`src/rtl/reg_write_scheduler.sv`:
```
// Arbitrates three register-file write requesters and runs a bulk clear sweep; writes land one cycle after accept.
// Optional macro REG_WR_ROUND_ROBIN_EN selects round-robin grant; default is fixed priority 0 > 1 > 2.
module reg_write_scheduler #(
    parameter int NUM_REGS  = 100,
    parameter int PROT_REGS = 2
) (
    input  logic        clock,
    input  logic        reset,
    input  logic [2:0]  req_valid,
    output logic [2:0]  req_ready,
    input  logic [7:0]  req_addr_0,
    input  logic [7:0]  req_addr_1,
    input  logic [7:0]  req_addr_2,
    input  logic [63:0] req_data_0,
    input  logic [63:0] req_data_1,
    input  logic [63:0] req_data_2,
    output logic [7:0]  reg_write_addr,
    output logic [63:0] reg_write_data,
    output logic        reg_write_cmd,
    input  logic        clear_start,
    output logic        clear_busy,
    output logic        clear_done,
    output logic        err_valid,
    output logic [7:0]  err_addr,
    output logic [1:0]  err_src
);

    typedef enum logic {ARB = 1'b0, CLEAR = 1'b1} state_t;

    localparam logic [8:0] NUM_L  = 9'(NUM_REGS);
    localparam logic [8:0] PROT_L = 9'(PROT_REGS);

    state_t      state_q, state_d;
    logic [8:0]  cnt_q, cnt_d;
    logic        cmd_q, cmd_d;
    logic [7:0]  waddr_q, waddr_d;
    logic [63:0] wdata_q, wdata_d;
    logic        busy_q, busy_d;
    logic        done_q, done_d;
    logic        errv_q, errv_d;
    logic [7:0]  erra_q, erra_d;
    logic [1:0]  errs_q, errs_d;

    logic [2:0]  grant;
    logic        accept;
    logic [1:0]  sel_idx;
    logic [7:0]  sel_addr;
    logic [63:0] sel_data;
    logic        legal;

`ifdef REG_WR_ROUND_ROBIN_EN
    logic [1:0] last_q, last_d;

    // Search starts just after the last granted requester and wraps.
    always_comb begin
        grant = 3'b000;
        case (last_q)
            2'd0: begin
                if (req_valid[1])      grant = 3'b010;
                else if (req_valid[2]) grant = 3'b100;
                else if (req_valid[0]) grant = 3'b001;
            end
            2'd1: begin
                if (req_valid[2])      grant = 3'b100;
                else if (req_valid[0]) grant = 3'b001;
                else if (req_valid[1]) grant = 3'b010;
            end
            default: begin
                if (req_valid[0])      grant = 3'b001;
                else if (req_valid[1]) grant = 3'b010;
                else if (req_valid[2]) grant = 3'b100;
            end
        endcase
    end

    always_comb begin
        last_d = last_q;
        if (accept) last_d = sel_idx;
    end

    always_ff @(posedge clock or posedge reset) begin
        if (reset) last_q <= 2'd2;
        else       last_q <= last_d;
    end
`else
    always_comb begin
        grant = 3'b000;
        if (req_valid[0])      grant = 3'b001;
        else if (req_valid[1]) grant = 3'b010;
        else if (req_valid[2]) grant = 3'b100;
    end
`endif

    assign req_ready = (state_q == ARB && !clear_start) ? grant : 3'b000;
    assign accept    = |req_ready;

    always_comb begin
        sel_idx  = 2'd0;
        sel_addr = req_addr_0;
        sel_data = req_data_0;
        if (req_ready[1]) begin
            sel_idx  = 2'd1;
            sel_addr = req_addr_1;
            sel_data = req_data_1;
        end else if (req_ready[2]) begin
            sel_idx  = 2'd2;
            sel_addr = req_addr_2;
            sel_data = req_data_2;
        end
    end

    assign legal = ({1'b0, sel_addr} >= PROT_L) && ({1'b0, sel_addr} < NUM_L);

    always_comb begin
        state_d = state_q;
        cnt_d   = cnt_q;
        cmd_d   = 1'b0;
        waddr_d = waddr_q;
        wdata_d = wdata_q;
        busy_d  = busy_q;
        done_d  = 1'b0;
        errv_d  = 1'b0;
        erra_d  = 8'd0;
        errs_d  = 2'd0;
        case (state_q)
            ARB: begin
                busy_d = 1'b0;
                if (clear_start) begin
                    // First sweep write is registered now so it is visible in the first CLEAR cycle.
                    state_d = CLEAR;
                    busy_d  = 1'b1;
                    cmd_d   = 1'b1;
                    waddr_d = PROT_L[7:0];
                    wdata_d = 64'd0;
                    cnt_d   = PROT_L + 9'd1;
                end else if (accept) begin
                    if (legal) begin
                        cmd_d   = 1'b1;
                        waddr_d = sel_addr;
                        wdata_d = sel_data;
                    end else begin
                        errv_d = 1'b1;
                        erra_d = sel_addr;
                        errs_d = sel_idx;
                    end
                end
            end
            default: begin
                busy_d = 1'b1;
                if (cnt_q >= NUM_L) begin
                    state_d = ARB;
                    busy_d  = 1'b0;
                    done_d  = 1'b1;
                    cnt_d   = PROT_L;
                end else begin
                    cmd_d   = 1'b1;
                    waddr_d = cnt_q[7:0];
                    wdata_d = 64'd0;
                    cnt_d   = cnt_q + 9'd1;
                end
            end
        endcase
    end

    always_ff @(posedge clock or posedge reset) begin
        if (reset) begin
            state_q <= ARB;
            cnt_q   <= PROT_L;
            cmd_q   <= 1'b0;
            waddr_q <= 8'd0;
            wdata_q <= 64'd0;
            busy_q  <= 1'b0;
            done_q  <= 1'b0;
            errv_q  <= 1'b0;
            erra_q  <= 8'd0;
            errs_q  <= 2'd0;
        end else begin
            state_q <= state_d;
            cnt_q   <= cnt_d;
            cmd_q   <= cmd_d;
            waddr_q <= waddr_d;
            wdata_q <= wdata_d;
            busy_q  <= busy_d;
            done_q  <= done_d;
            errv_q  <= errv_d;
            erra_q  <= erra_d;
            errs_q  <= errs_d;
        end
    end

    assign reg_write_cmd  = cmd_q;
    assign reg_write_addr = waddr_q;
    assign reg_write_data = wdata_q;
    assign clear_busy     = busy_q;
    assign clear_done     = done_q;
    assign err_valid      = errv_q;
    assign err_addr       = erra_q;
    assign err_src        = errs_q;

endmodule

```
`config.mk`:
```
export PLATFORM = asap7
export DESIGN_NAME = reg_write_scheduler
export DESIGN_NICKNAME = d
export VERILOG_FILES = /design/src/rtl/reg_write_scheduler.sv
export SDC_FILE = /design/constraint.sdc
export NUM_CORES = 1
export LEC_CHECK = 0
export BUFFER_PORTS_ARGS = -buffer_cell BUFx3_ASAP7_75t_R
export CORE_MARGIN = 1.5
export CORE_UTILIZATION = 50
export CORNER = TC
export CTS_CLUSTER_SIZE = 20
export DETAILED_ROUTE_END_ITERATION = 10
export GPL_TIMING_DRIVEN = 0
export HOLD_SLACK_MARGIN = 2.0
export PLACE_DENSITY = 0.83
export SYNTH_ARGS = -nofsm -noshare
export SYNTH_HDL_FRONTEND = slang
export SYNTH_SLANG_ARGS = --single-unit
export TNS_END_PERCENT = 5
```
`constraint.sdc`:
```
# times in ps, capacitances in fF
create_clock -name clock -period 540 [get_ports clock]
set_clock_uncertainty 15 [all_clocks]
set_input_delay 54 -clock clock [delete_from_list [all_inputs] [get_ports clock]]
set_output_delay 54 -clock clock [all_outputs]
set_load 1 [all_outputs]
```
==> results of run 1 <==
registers in the layout, summed over array words and instances, names as in the netlist:
register,count
reg_write_data,64
reg_write_addr,8
clear_done,1
reg_write_cmd,1
err_src,2
cnt_q,7
err_addr,8
clear_busy,1
err_valid,1
stage by stage:
step,util (%),power (uW),hold slack [ps]
CTS,72.2,406,2.12
global placement,70.6,282,50.0
global route,72.2,420,2.44
finish,72.2,406,5.05
floorplan,-,228,46.1
detailed placement,71.1,285,44.2
kinds of logic after synthesis:
family                 after synthesis  share of synthesized area [%]
flip-flops                          93                           38.1
AND/OR/NAND/NOR                    179                           17.2
buffers and inverters              228                           14.2
AO/OA/AOI/OAI                      242                           30.6
other                                1                         0.0472
cell type report:
cell class | count | area share (%)
repair buffers | 314 | 21.7
tie cells | 93 | 3.14
flip-flops and latches | 93 | 27.2
plain buffers | 62 | 4.48
clock buffers | 15 | 1.39
inverters | 166 | 5.66
multi-input cells | 421 | 34.2
well taps | 98 | 2.21
layer usage:
metal / routed length, um / vias to the layer above
M7: 0 / -
M6: 0 / 0
M5: 231 / 0
M4: 470 / 216
M3: 1280 / 836
M2: 908 / 4462
M1: - / 3233
report_power, final:
| part | total [uW] | switching, uW | internal [uW] |
|---|---|---|---|
| registers | 151 | 12.2 | 139 |
| clock network | 124 | 63.7 | 59.9 |
| logic | 131 | 49.4 | 81.7 |
| total | 406 | 125 | 280 |
worst min path at each step:
stage                              from  depth (start not counted)  slack, ps                 end
after detailed placement          reset                          2         44  reg_write_data[39]
final                     req_addr_1[1]                          3          5         err_addr[1]
after global placement         cnt_q[6]                          1         50            cnt_q[6]
after global routing      req_addr_1[1]                          3          2         err_addr[1]
after CTS                 req_addr_1[1]                          3          2         err_addr[1]
after floorplan                cnt_q[6]                          1         46            cnt_q[6]
placed cells by master (no fill, tap or decap), types with 3 or more instances in the layout:
master,instances
AND2x2_ASAP7_75t_R,78
AND3x1_ASAP7_75t_R,7
AO21x1_ASAP7_75t_R,65
AO21x2_ASAP7_75t_R,9
AO221x1_ASAP7_75t_R,70
AO32x1_ASAP7_75t_R,8
AOI22x1_ASAP7_75t_R,3
BUFx12f_ASAP7_75t_R,6
BUFx2_ASAP7_75t_R,50
BUFx3_ASAP7_75t_R,320
BUFx4_ASAP7_75t_R,9
BUFx8_ASAP7_75t_R,3
DFFASRHQNx1_ASAP7_75t_R,93
INVx1_ASAP7_75t_R,163
NAND2x1_ASAP7_75t_R,8
NOR2x1_ASAP7_75t_R,69
OA211x2_ASAP7_75t_R,66
OA21x2_ASAP7_75t_R,12
OAI21x1_ASAP7_75t_R,4
OR2x2_ASAP7_75t_R,9
OR3x1_ASAP7_75t_R,6
TIEHIx1_ASAP7_75t_R,93
worst min-delay path, delay by kind of cell:
kind | cells | cell delay (ps)
AO/OA/AOI/OAI | 1 | 21
buffers and inverters | 1 | 14
AND/OR/NAND/NOR | 1 | 13
==> flow_summary.toml, run 1 <==
[pwr]
static-leakage-power_uw = 0.121
max-vdd-ir-drop_v = 0.00149
power_density_nw_per_um2 = 3130

[sta]
setup_viol = 0
final.period_utilization_pct = 85.5
max_slew.worst_pin.slew_ps = 96.8
slew-limit-headroom_pct = 69.7
setup_tns_ps = 0
slew_violations = 0
min_period_ps = 462
grt_setup_unrepaired = "false"
finalHoldViolCount = 0
clock.fmax_ghz = 2.17
fin_worst_setup_slack_ps = 78.1

[clocking]
clock-root-buffer = "BUFx4_ASAP7_75t_R"
postCtsSetupBuffers = 0
cts-hold-fix-buffers = 2
clkTransAtPathRegs_ps = 27
ctsLongestPathBuffers = 2
tritoncts_clock_tree = "done"
htree_num_levels = 3
cts_sinks = 93
clkLatencyLatePin_ps = 65
cts_repair_resize_count = 0
cts_made_buffers = 9

[critical_path]
crit_path_leading_delay_family = "compound AO/OA/AOI/OAI gates"
cp.required_ps = 573
path_max_fanout = 10
crit_chain = "INVx3, OR5x1, BUFx3, AO32x1, AOI21x1, AND5x2, OA31x2, BUFx12f, BUFx2, AO21x2"
cp_slowest_cell = "DFFASRHQNx1_ASAP7_75t_R"
worst-r2r-setup-slack_ps = 78
cp.arrival_ps = 494
worst_r2r_startpoint = "clear_busy"
r2r.worst_path.cells = 10
critical-path-max-stage-delay_ps = 88
timing.critical_path.from_type = "register"
worst_reg2reg_endpoint = "reg_write_data[8]"
launching_instance_or_port_of_the_critical_path = "clear_busy"
cp-end-kind = "register"
worst-path-stages = 10
worst-setup-path-type = "register to register"
worst-path-buf-inv = 4
endpoint = "reg_write_data[8]"

[logic_synthesis]
leading_register_cell_type_out_of_synthesis = "DFFASRHQNx1_ASAP7_75t_R"
synthTopCellsByArea = "DFFASRHQNx1_ASAP7_75t_R, AO221x1_ASAP7_75t_R, OA211x2_ASAP7_75t_R"
ys_seq_elements = 93
syn_area_per_cell_sq_um = 0.125
synth.cell_area_sq_um = 92.6
dominant_cell_by_count_in_the_synthesized_netlist = "INVx1_ASAP7_75t_R"
ffs_w_async_s_r_synth_pct = 100
most_frequent_cells_after_synthesis = "INVx1_ASAP7_75t_R, DFFASRHQNx1_ASAP7_75t_R, AND2x2_ASAP7_75t_R"
yosysWarningCount = 1
synthesis.instances = 743
synth_largest_area_cell = "DFFASRHQNx1_ASAP7_75t_R"
ys_seq_area_share_pct = 38.1
synth.distinct_cells = 28
post-synth-top-area-fraction_pct = 38.1

[finish]
finish.instance_area_sq_um = 129
post_route_cells_drive_above_1_share_pct = 49.0
layout.cells.non_filler = 1262
flow.area_growth_from_synthesis_pct = 39.8
layout.nets = 1382
multi_input_comb_area_sq_um = 44.2
register_area_sq_um = 35.3
filler_cell_count = 1038
diodes = 0

[die]
floorplan.initialDensity_pct = 51.7
chipWidth_um = 16.6
die_outline_area_sq_um = 276
boundaryPins = 311
placementRows = 49
floorplan.core_area_sq_um = 179
die_h_um = 16.6

[routing]
routed_via_density = 6.93
drtPass1Iterations = 4
wl_per_cell_um = 2.29
vias = 8747
post-route-drc-count = 0
drt_iter0_markers = 247
drtAntennaViolNets = 0
detailed_route_wire_length_um = 2890

[placed_design]
place_congestion = 0.605
dpl_cell_area_sq_um = 128
number_of_cells_in_the_design_after_placement = 1245
hpwl_dp_um = 2320
port-buffer-count = 310
dpl_worst_slack_ps = 85.3

[grt]
first_global_vias = 7972
maximum_number_of_pins_on_one_net_before_global_route_repair = 46
m4_usage_pct = 5.77
wire_length_of_the_first_global_routing_pass_um = 4300
grt_overflow = 0
gr-usage-all-layers_pct = 12.2
globalRoute.busiestLayer = "M2"
m2_usage_pct = 25.7
global_route.usage.m3_pct = 22.9

[flow_run]
maxCapViolations = 0

[hold_path]
timing.hold.worst.class = "primary input to register"

[outcome]
status = "completed"
Power figures use the tool's default switching activity.
==> run 2, diff against run 1 <==
Settings changed: CAP_MARGIN from default to 20.
Clock period 540 ps to 510 ps, I/O delays scaled along.
==> flow_summary.toml, run 2 (synthesis results as in run 1) <==
[routing]
routed_via_density = 6.92
detailed_route_wire_length_um = 2890
routed-wl-m3_um = 1290
post-route-drc-count = 0
drt-m2-wl_um = 915
drtAntennaViolNets = 0
wl_per_cell_um = 2.29
drt_iter0_markers = 240
m4RoutedLength_um = 461
vias = 8755
drtPass1Iterations = 4

[critical_path]
worst-setup-path-type = "register to register"
path_max_fanout = 10
worst-r2r-setup-slack_ps = 47
cp.required_ps = 542
cp.arrival_ps = 495
worst_r2r_startpoint = "clear_busy"
cp-end-kind = "register"
timing.critical_path.from_type = "register"
worst_reg2reg_endpoint = "reg_write_data[4]"
r2r.worst_path.cells = 10

[sta]
grt_setup_unrepaired = "false"
slew_violations = 0
finalHoldViolCount = 0
slew-limit-headroom_pct = 75.3
max_slew.worst_pin.slew_ps = 79.1
setup_tns_ps = 0
hold_ws_ps = 6.62
fin_worst_setup_slack_ps = 46.9
clock.fmax_ghz = 2.16
final.period_utilization_pct = 90.8
min_period_ps = 463
setup_viol = 0

[pwr]
p_sw_share_pct = 30.8
sequentialPowerShare_pct = 37.2
combinationalPowerShare_pct = 32.4
max-vdd-ir-drop_v = 0.00158
switchingPower_uw = 132
power_density_nw_per_um2 = 3310
static-leakage-power_uw = 0.121
clkPwrFrac_pct = 30.4
fin_total_pwr_uw = 430
p_int_uw = 297

[placed_design]
hpwl_dp_um = 2320
place_congestion = 0.605
dpl_worst_slack_ps = 55.3
port-buffer-count = 310

[finish]
mostFrequentLayoutCell = "BUFx3_ASAP7_75t_R"
largest_reg_flops = 64
most-common-layout-cells = "BUFx3_ASAP7_75t_R, INVx1_ASAP7_75t_R, DFFASRHQNx1_ASAP7_75t_R, TIEHIx1_ASAP7_75t_R, AND2x2_ASAP7_75t_R"
postLayoutCoreUtil_pct = 72.3
layout.nets = 1385
diodes = 0
flow.area_growth_from_synthesis_pct = 40.0
filler_cell_count = 1038
post_route_cells_drive_above_1_share_pct = 49.1

[die]
die_h_um = 16.6
placementRows = 49
floorplan.initialDensity_pct = 51.7
boundaryPins = 311
die_outline_area_sq_um = 276
chipWidth_um = 16.6
floorplan.core_area_sq_um = 179

[outcome]
status = "completed"

[clocking]
clock-root-buffer = "BUFx4_ASAP7_75t_R"
clkTransAtPathRegs_ps = 27
cts_sinks = 93
htree_num_levels = 3
cts_repair_resize_count = 0
clkLatencyLatePin_ps = 65
postCtsSetupBuffers = 0
ctsLongestPathBuffers = 2
cts_made_buffers = 9
tritoncts_clock_tree = "done"

[grt]
maximum_number_of_pins_on_one_net_before_global_route_repair = 46
wire_length_of_the_first_global_routing_pass_um = 4300
first_global_vias = 7986
gr-usage-all-layers_pct = 12.2
grt_overflow = 0

[flow_run]
maxCapViolations = 0

[hold_path]
timing.hold.worst.class = "primary input to register"
hold_path_depth = 3
whs_endpoint = "err_addr[4]"
hold_start = "req_addr_1[4]"
==> run 2: changes by cell type in the layout (fill, tap and decap cells not counted) <==
cell / delta
BUFx2_ASAP7_75t_R: +3
==> run 2: what timing repair did <==
action,4_1_cts,5_1_grt
endpoints found under the hold margin,8,1
hold buffers,4,1
setup endpoints to repair,0,0
==> run 2: stage by stage <==
stage / std cells / cell area (sq um)
2_1_floorplan: 835 / 96.7
3_3_place_gp: 1243 / 127
3_5_place_dp: 1245 / 128
4_1_cts: 1264 / 130
5_1_grt: 1265 / 130
6_report: 1265 / 130
==> run 2: how the worst max path moves through the flow <==
| stage | cells after the start | start | end |
|---|---|---|---|
| 2_1_floorplan | 1 | reset | cnt_q[1] |
| 3_3_place_gp | 2 | reset | cnt_q[1] |
| 3_5_place_dp | 10 | clear_busy | reg_write_data[4] |
| 4_1_cts | 10 | clear_busy | reg_write_data[11] |
| 5_1_grt | 10 | clear_busy | reg_write_data[9] |
| 6_report | 10 | clear_busy | reg_write_data[4] |
==> run 2: critical path, cell delays in order (launching register included) <==
cell and delay [ps]:
DFFASRHQNx1_ASAP7_75t_R 88, INVx3_ASAP7_75t_R 27, OR5x1_ASAP7_75t_R 43, BUFx3_ASAP7_75t_R 27
AO32x1_ASAP7_75t_R 39, AOI21x1_ASAP7_75t_R 27, AND5x2_ASAP7_75t_R 44, OA31x2_ASAP7_75t_R 38
BUFx3_ASAP7_75t_R 33, BUFx3_ASAP7_75t_R 32, AO21x1_ASAP7_75t_R 24
==> run 2: cell type report <==
cell class	instances	area [sq um]	area share (%)
Buffer	62	5.80	4.47
Clock buffer	15	1.79	1.38
Inverter	166	7.33	5.65
Multi-Input combinational cell	421	44.2	34.1
Sequential cell	93	35.3	27.2
Tap cell	98	2.86	2.20
Tie cell	93	4.07	3.14
Timing Repair Buffer	317	28.4	21.9
==> run 2: power groups by stage <==
stage,clock [uW],combinational (uW),sequential (uW)
global route,139,146,161
finish,131,139,160
detailed placement,0,138,163
CTS,132,139,159
global placement,0,134,164
floorplan,0,79.2,162
==> run 2: per-layer routing <==
metal | GRT usage [%] | part of all wire (%) | vias up
M7 | 0 | 0 | -
M6 | 0 | 0 | 0
M5 | 5.78 | 7.8 | 0
M4 | 5.63 | 16 | 204
M3 | 22.9 | 45 | 809
M2 | 25.9 | 32 | 4503
M1 | - | - | 3239
==> run 3, diff against run 2 <==
Settings changed: ABC_CLOCK_PERIOD_IN_PS from default to 510, PLACE_DENSITY 0.83 to 0.82.
==> flow_summary.toml, run 3 (synthesis results as in run 1) <==
[sta]
final.period_utilization_pct = 91.1
min_period_ps = 464
setup_viol = 0
slew-limit-headroom_pct = 65.5
max_slew.worst_pin.slew_ps = 110
finalHoldViolCount = 0
clock.fmax_ghz = 2.15
hold_ws_ps = 7.33
grt_setup_unrepaired = "false"
slew_violations = 0

[placed_design]
place_congestion = 0.590
dpl_cell_area_sq_um = 127
hpwl_dp_um = 2360
port-buffer-count = 310

[routing]
detailed_route_wire_length_um = 2920
wl_per_cell_um = 2.30
vias = 8753
drt_iter0_markers = 287
drtPass1Iterations = 4
routed_via_density = 6.91
drtAntennaViolNets = 0
post-route-drc-count = 0

[clocking]
cts_sinks = 93
clkTransAtPathRegs_ps = 27
htree_num_levels = 3
cts_made_buffers = 9
clock-root-buffer = "BUFx4_ASAP7_75t_R"
postCtsSetupBuffers = 0
clkLatencyLatePin_ps = 66
ctsLongestPathBuffers = 2
tritoncts_clock_tree = "done"

[critical_path]
cp.arrival_ps = 499
path_max_fanout = 10
worst-setup-path-type = "register to register"
cp-end-kind = "register"
timing.critical_path.from_type = "register"
cp.required_ps = 545

[pwr]
clkPwrFrac_pct = 31.8
combinationalPowerShare_pct = 31.7
p_int_uw = 302
max-vdd-ir-drop_v = 0.00171
power_density_nw_per_um2 = 3380
sequentialPowerShare_pct = 36.5
switchingPower_uw = 136
static-leakage-power_uw = 0.121
p_sw_share_pct = 31.0

[finish]
largest_reg_flops = 64
flow.area_growth_from_synthesis_pct = 39.9
mostFrequentLayoutCell = "BUFx3_ASAP7_75t_R"
postLayoutCoreUtil_pct = 72.3
post_route_cells_drive_above_1_share_pct = 49.1
diodes = 0
finish.instance_area_sq_um = 130
most-common-layout-cells = "BUFx3_ASAP7_75t_R, INVx1_ASAP7_75t_R, DFFASRHQNx1_ASAP7_75t_R, TIEHIx1_ASAP7_75t_R, AND2x2_ASAP7_75t_R"
layout.nets = 1385

[die]
chipWidth_um = 16.6
floorplan.core_area_sq_um = 179
die_h_um = 16.6
die_outline_area_sq_um = 276
floorplan.initialDensity_pct = 51.7
boundaryPins = 311
placementRows = 49

[flow_run]
maxCapViolations = 0

[grt]
grt_overflow = 0
first_global_vias = 7975
wire_length_of_the_first_global_routing_pass_um = 4370
maximum_number_of_pins_on_one_net_before_global_route_repair = 33
gr-usage-all-layers_pct = 12.4

[hold_path]
timing.hold.worst.class = "primary input to register"

[outcome]
status = "completed"
-- run 3: power by group through the flow --
stage	sequential, uW	clock, uW	combinational, uW
2_1_floorplan	162	0	79.2
3_3_place_gp	164	0	134
3_5_place_dp	164	0	137
4_1_cts	160	140	138
5_1_grt	161	147	146
6_report	160	139	139
-- run 3: path summary, 6_finish.rpt --
path                          startpoint            endpoint  slack (ps)  cells after the start
setup / recovery              clear_busy   reg_write_addr[4]          46                     10
hold / removal             req_addr_0[4]         err_addr[4]           7                      3
setup reg to reg              clear_busy   reg_write_addr[4]          46                     10
hold reg to reg                 cnt_q[6]            cnt_q[6]          49                      1
max in group asynchronous          reset         err_addr[0]         340                      6
min in group asynchronous          reset  reg_write_data[44]          20                      4
-- run 3: routing by layer --
layer | routed length, um | vias up | part of all wire, % | GRT usage, %
M5 | 218 | 0 | 7.5 | 5.72
M7 | 0 | - | 0 | 0
M1 | - | 3240 | - | -
M4 | 459 | 199 | 16 | 5.97
M6 | 0 | 0 | 0 | 0
M3 | 1310 | 806 | 45 | 23.3
M2 | 933 | 4508 | 32 | 26.3
-- run 3: area by class of cell --
type                       instances  area [sq um]
tap                               98          2.86
timing repair buffer             317          28.1
sequential                        93          35.3
clock inverter                     1        0.0875
fill                            1016          49.7
inverter                         166          7.33
tie                               93          4.07
multi-input combinational        421          44.2
buffer                            62          5.80
clock buffer                      15          1.88
-- run 3: worst max-delay path: stages (launching register included) --
cell and delay (ps):
DFFASRHQNx1_ASAP7_75t_R 85, INVx3_ASAP7_75t_R 27, OR5x1_ASAP7_75t_R 43, BUFx3_ASAP7_75t_R 27, AO32x1_ASAP7_75t_R 40, AOI21x1_ASAP7_75t_R 28
AND5x2_ASAP7_75t_R 44, OA31x2_ASAP7_75t_R 38, BUFx3_ASAP7_75t_R 33, BUFx3_ASAP7_75t_R 34, OA21x2_ASAP7_75t_R 27
-- run 3: stage by stage --
step	instances	setup slack (ps)	TNS (ps)	total power (uW)
after CTS	1265	50.2	0	438
after floorplan	835	89.1	0	241
after detailed placement	1245	55.7	0	301
after global routing	1266	36.5	0	453
after global placement	1243	-26.6	-26.6	298
final	1266	45.6	0	438
-- run 3: what timing repair did --
action / 4_1_cts / 5_1_grt
gates resized for setup: 0 / 0
hold buffers: 4 / 1
endpoints found under the hold margin: 33 / 1
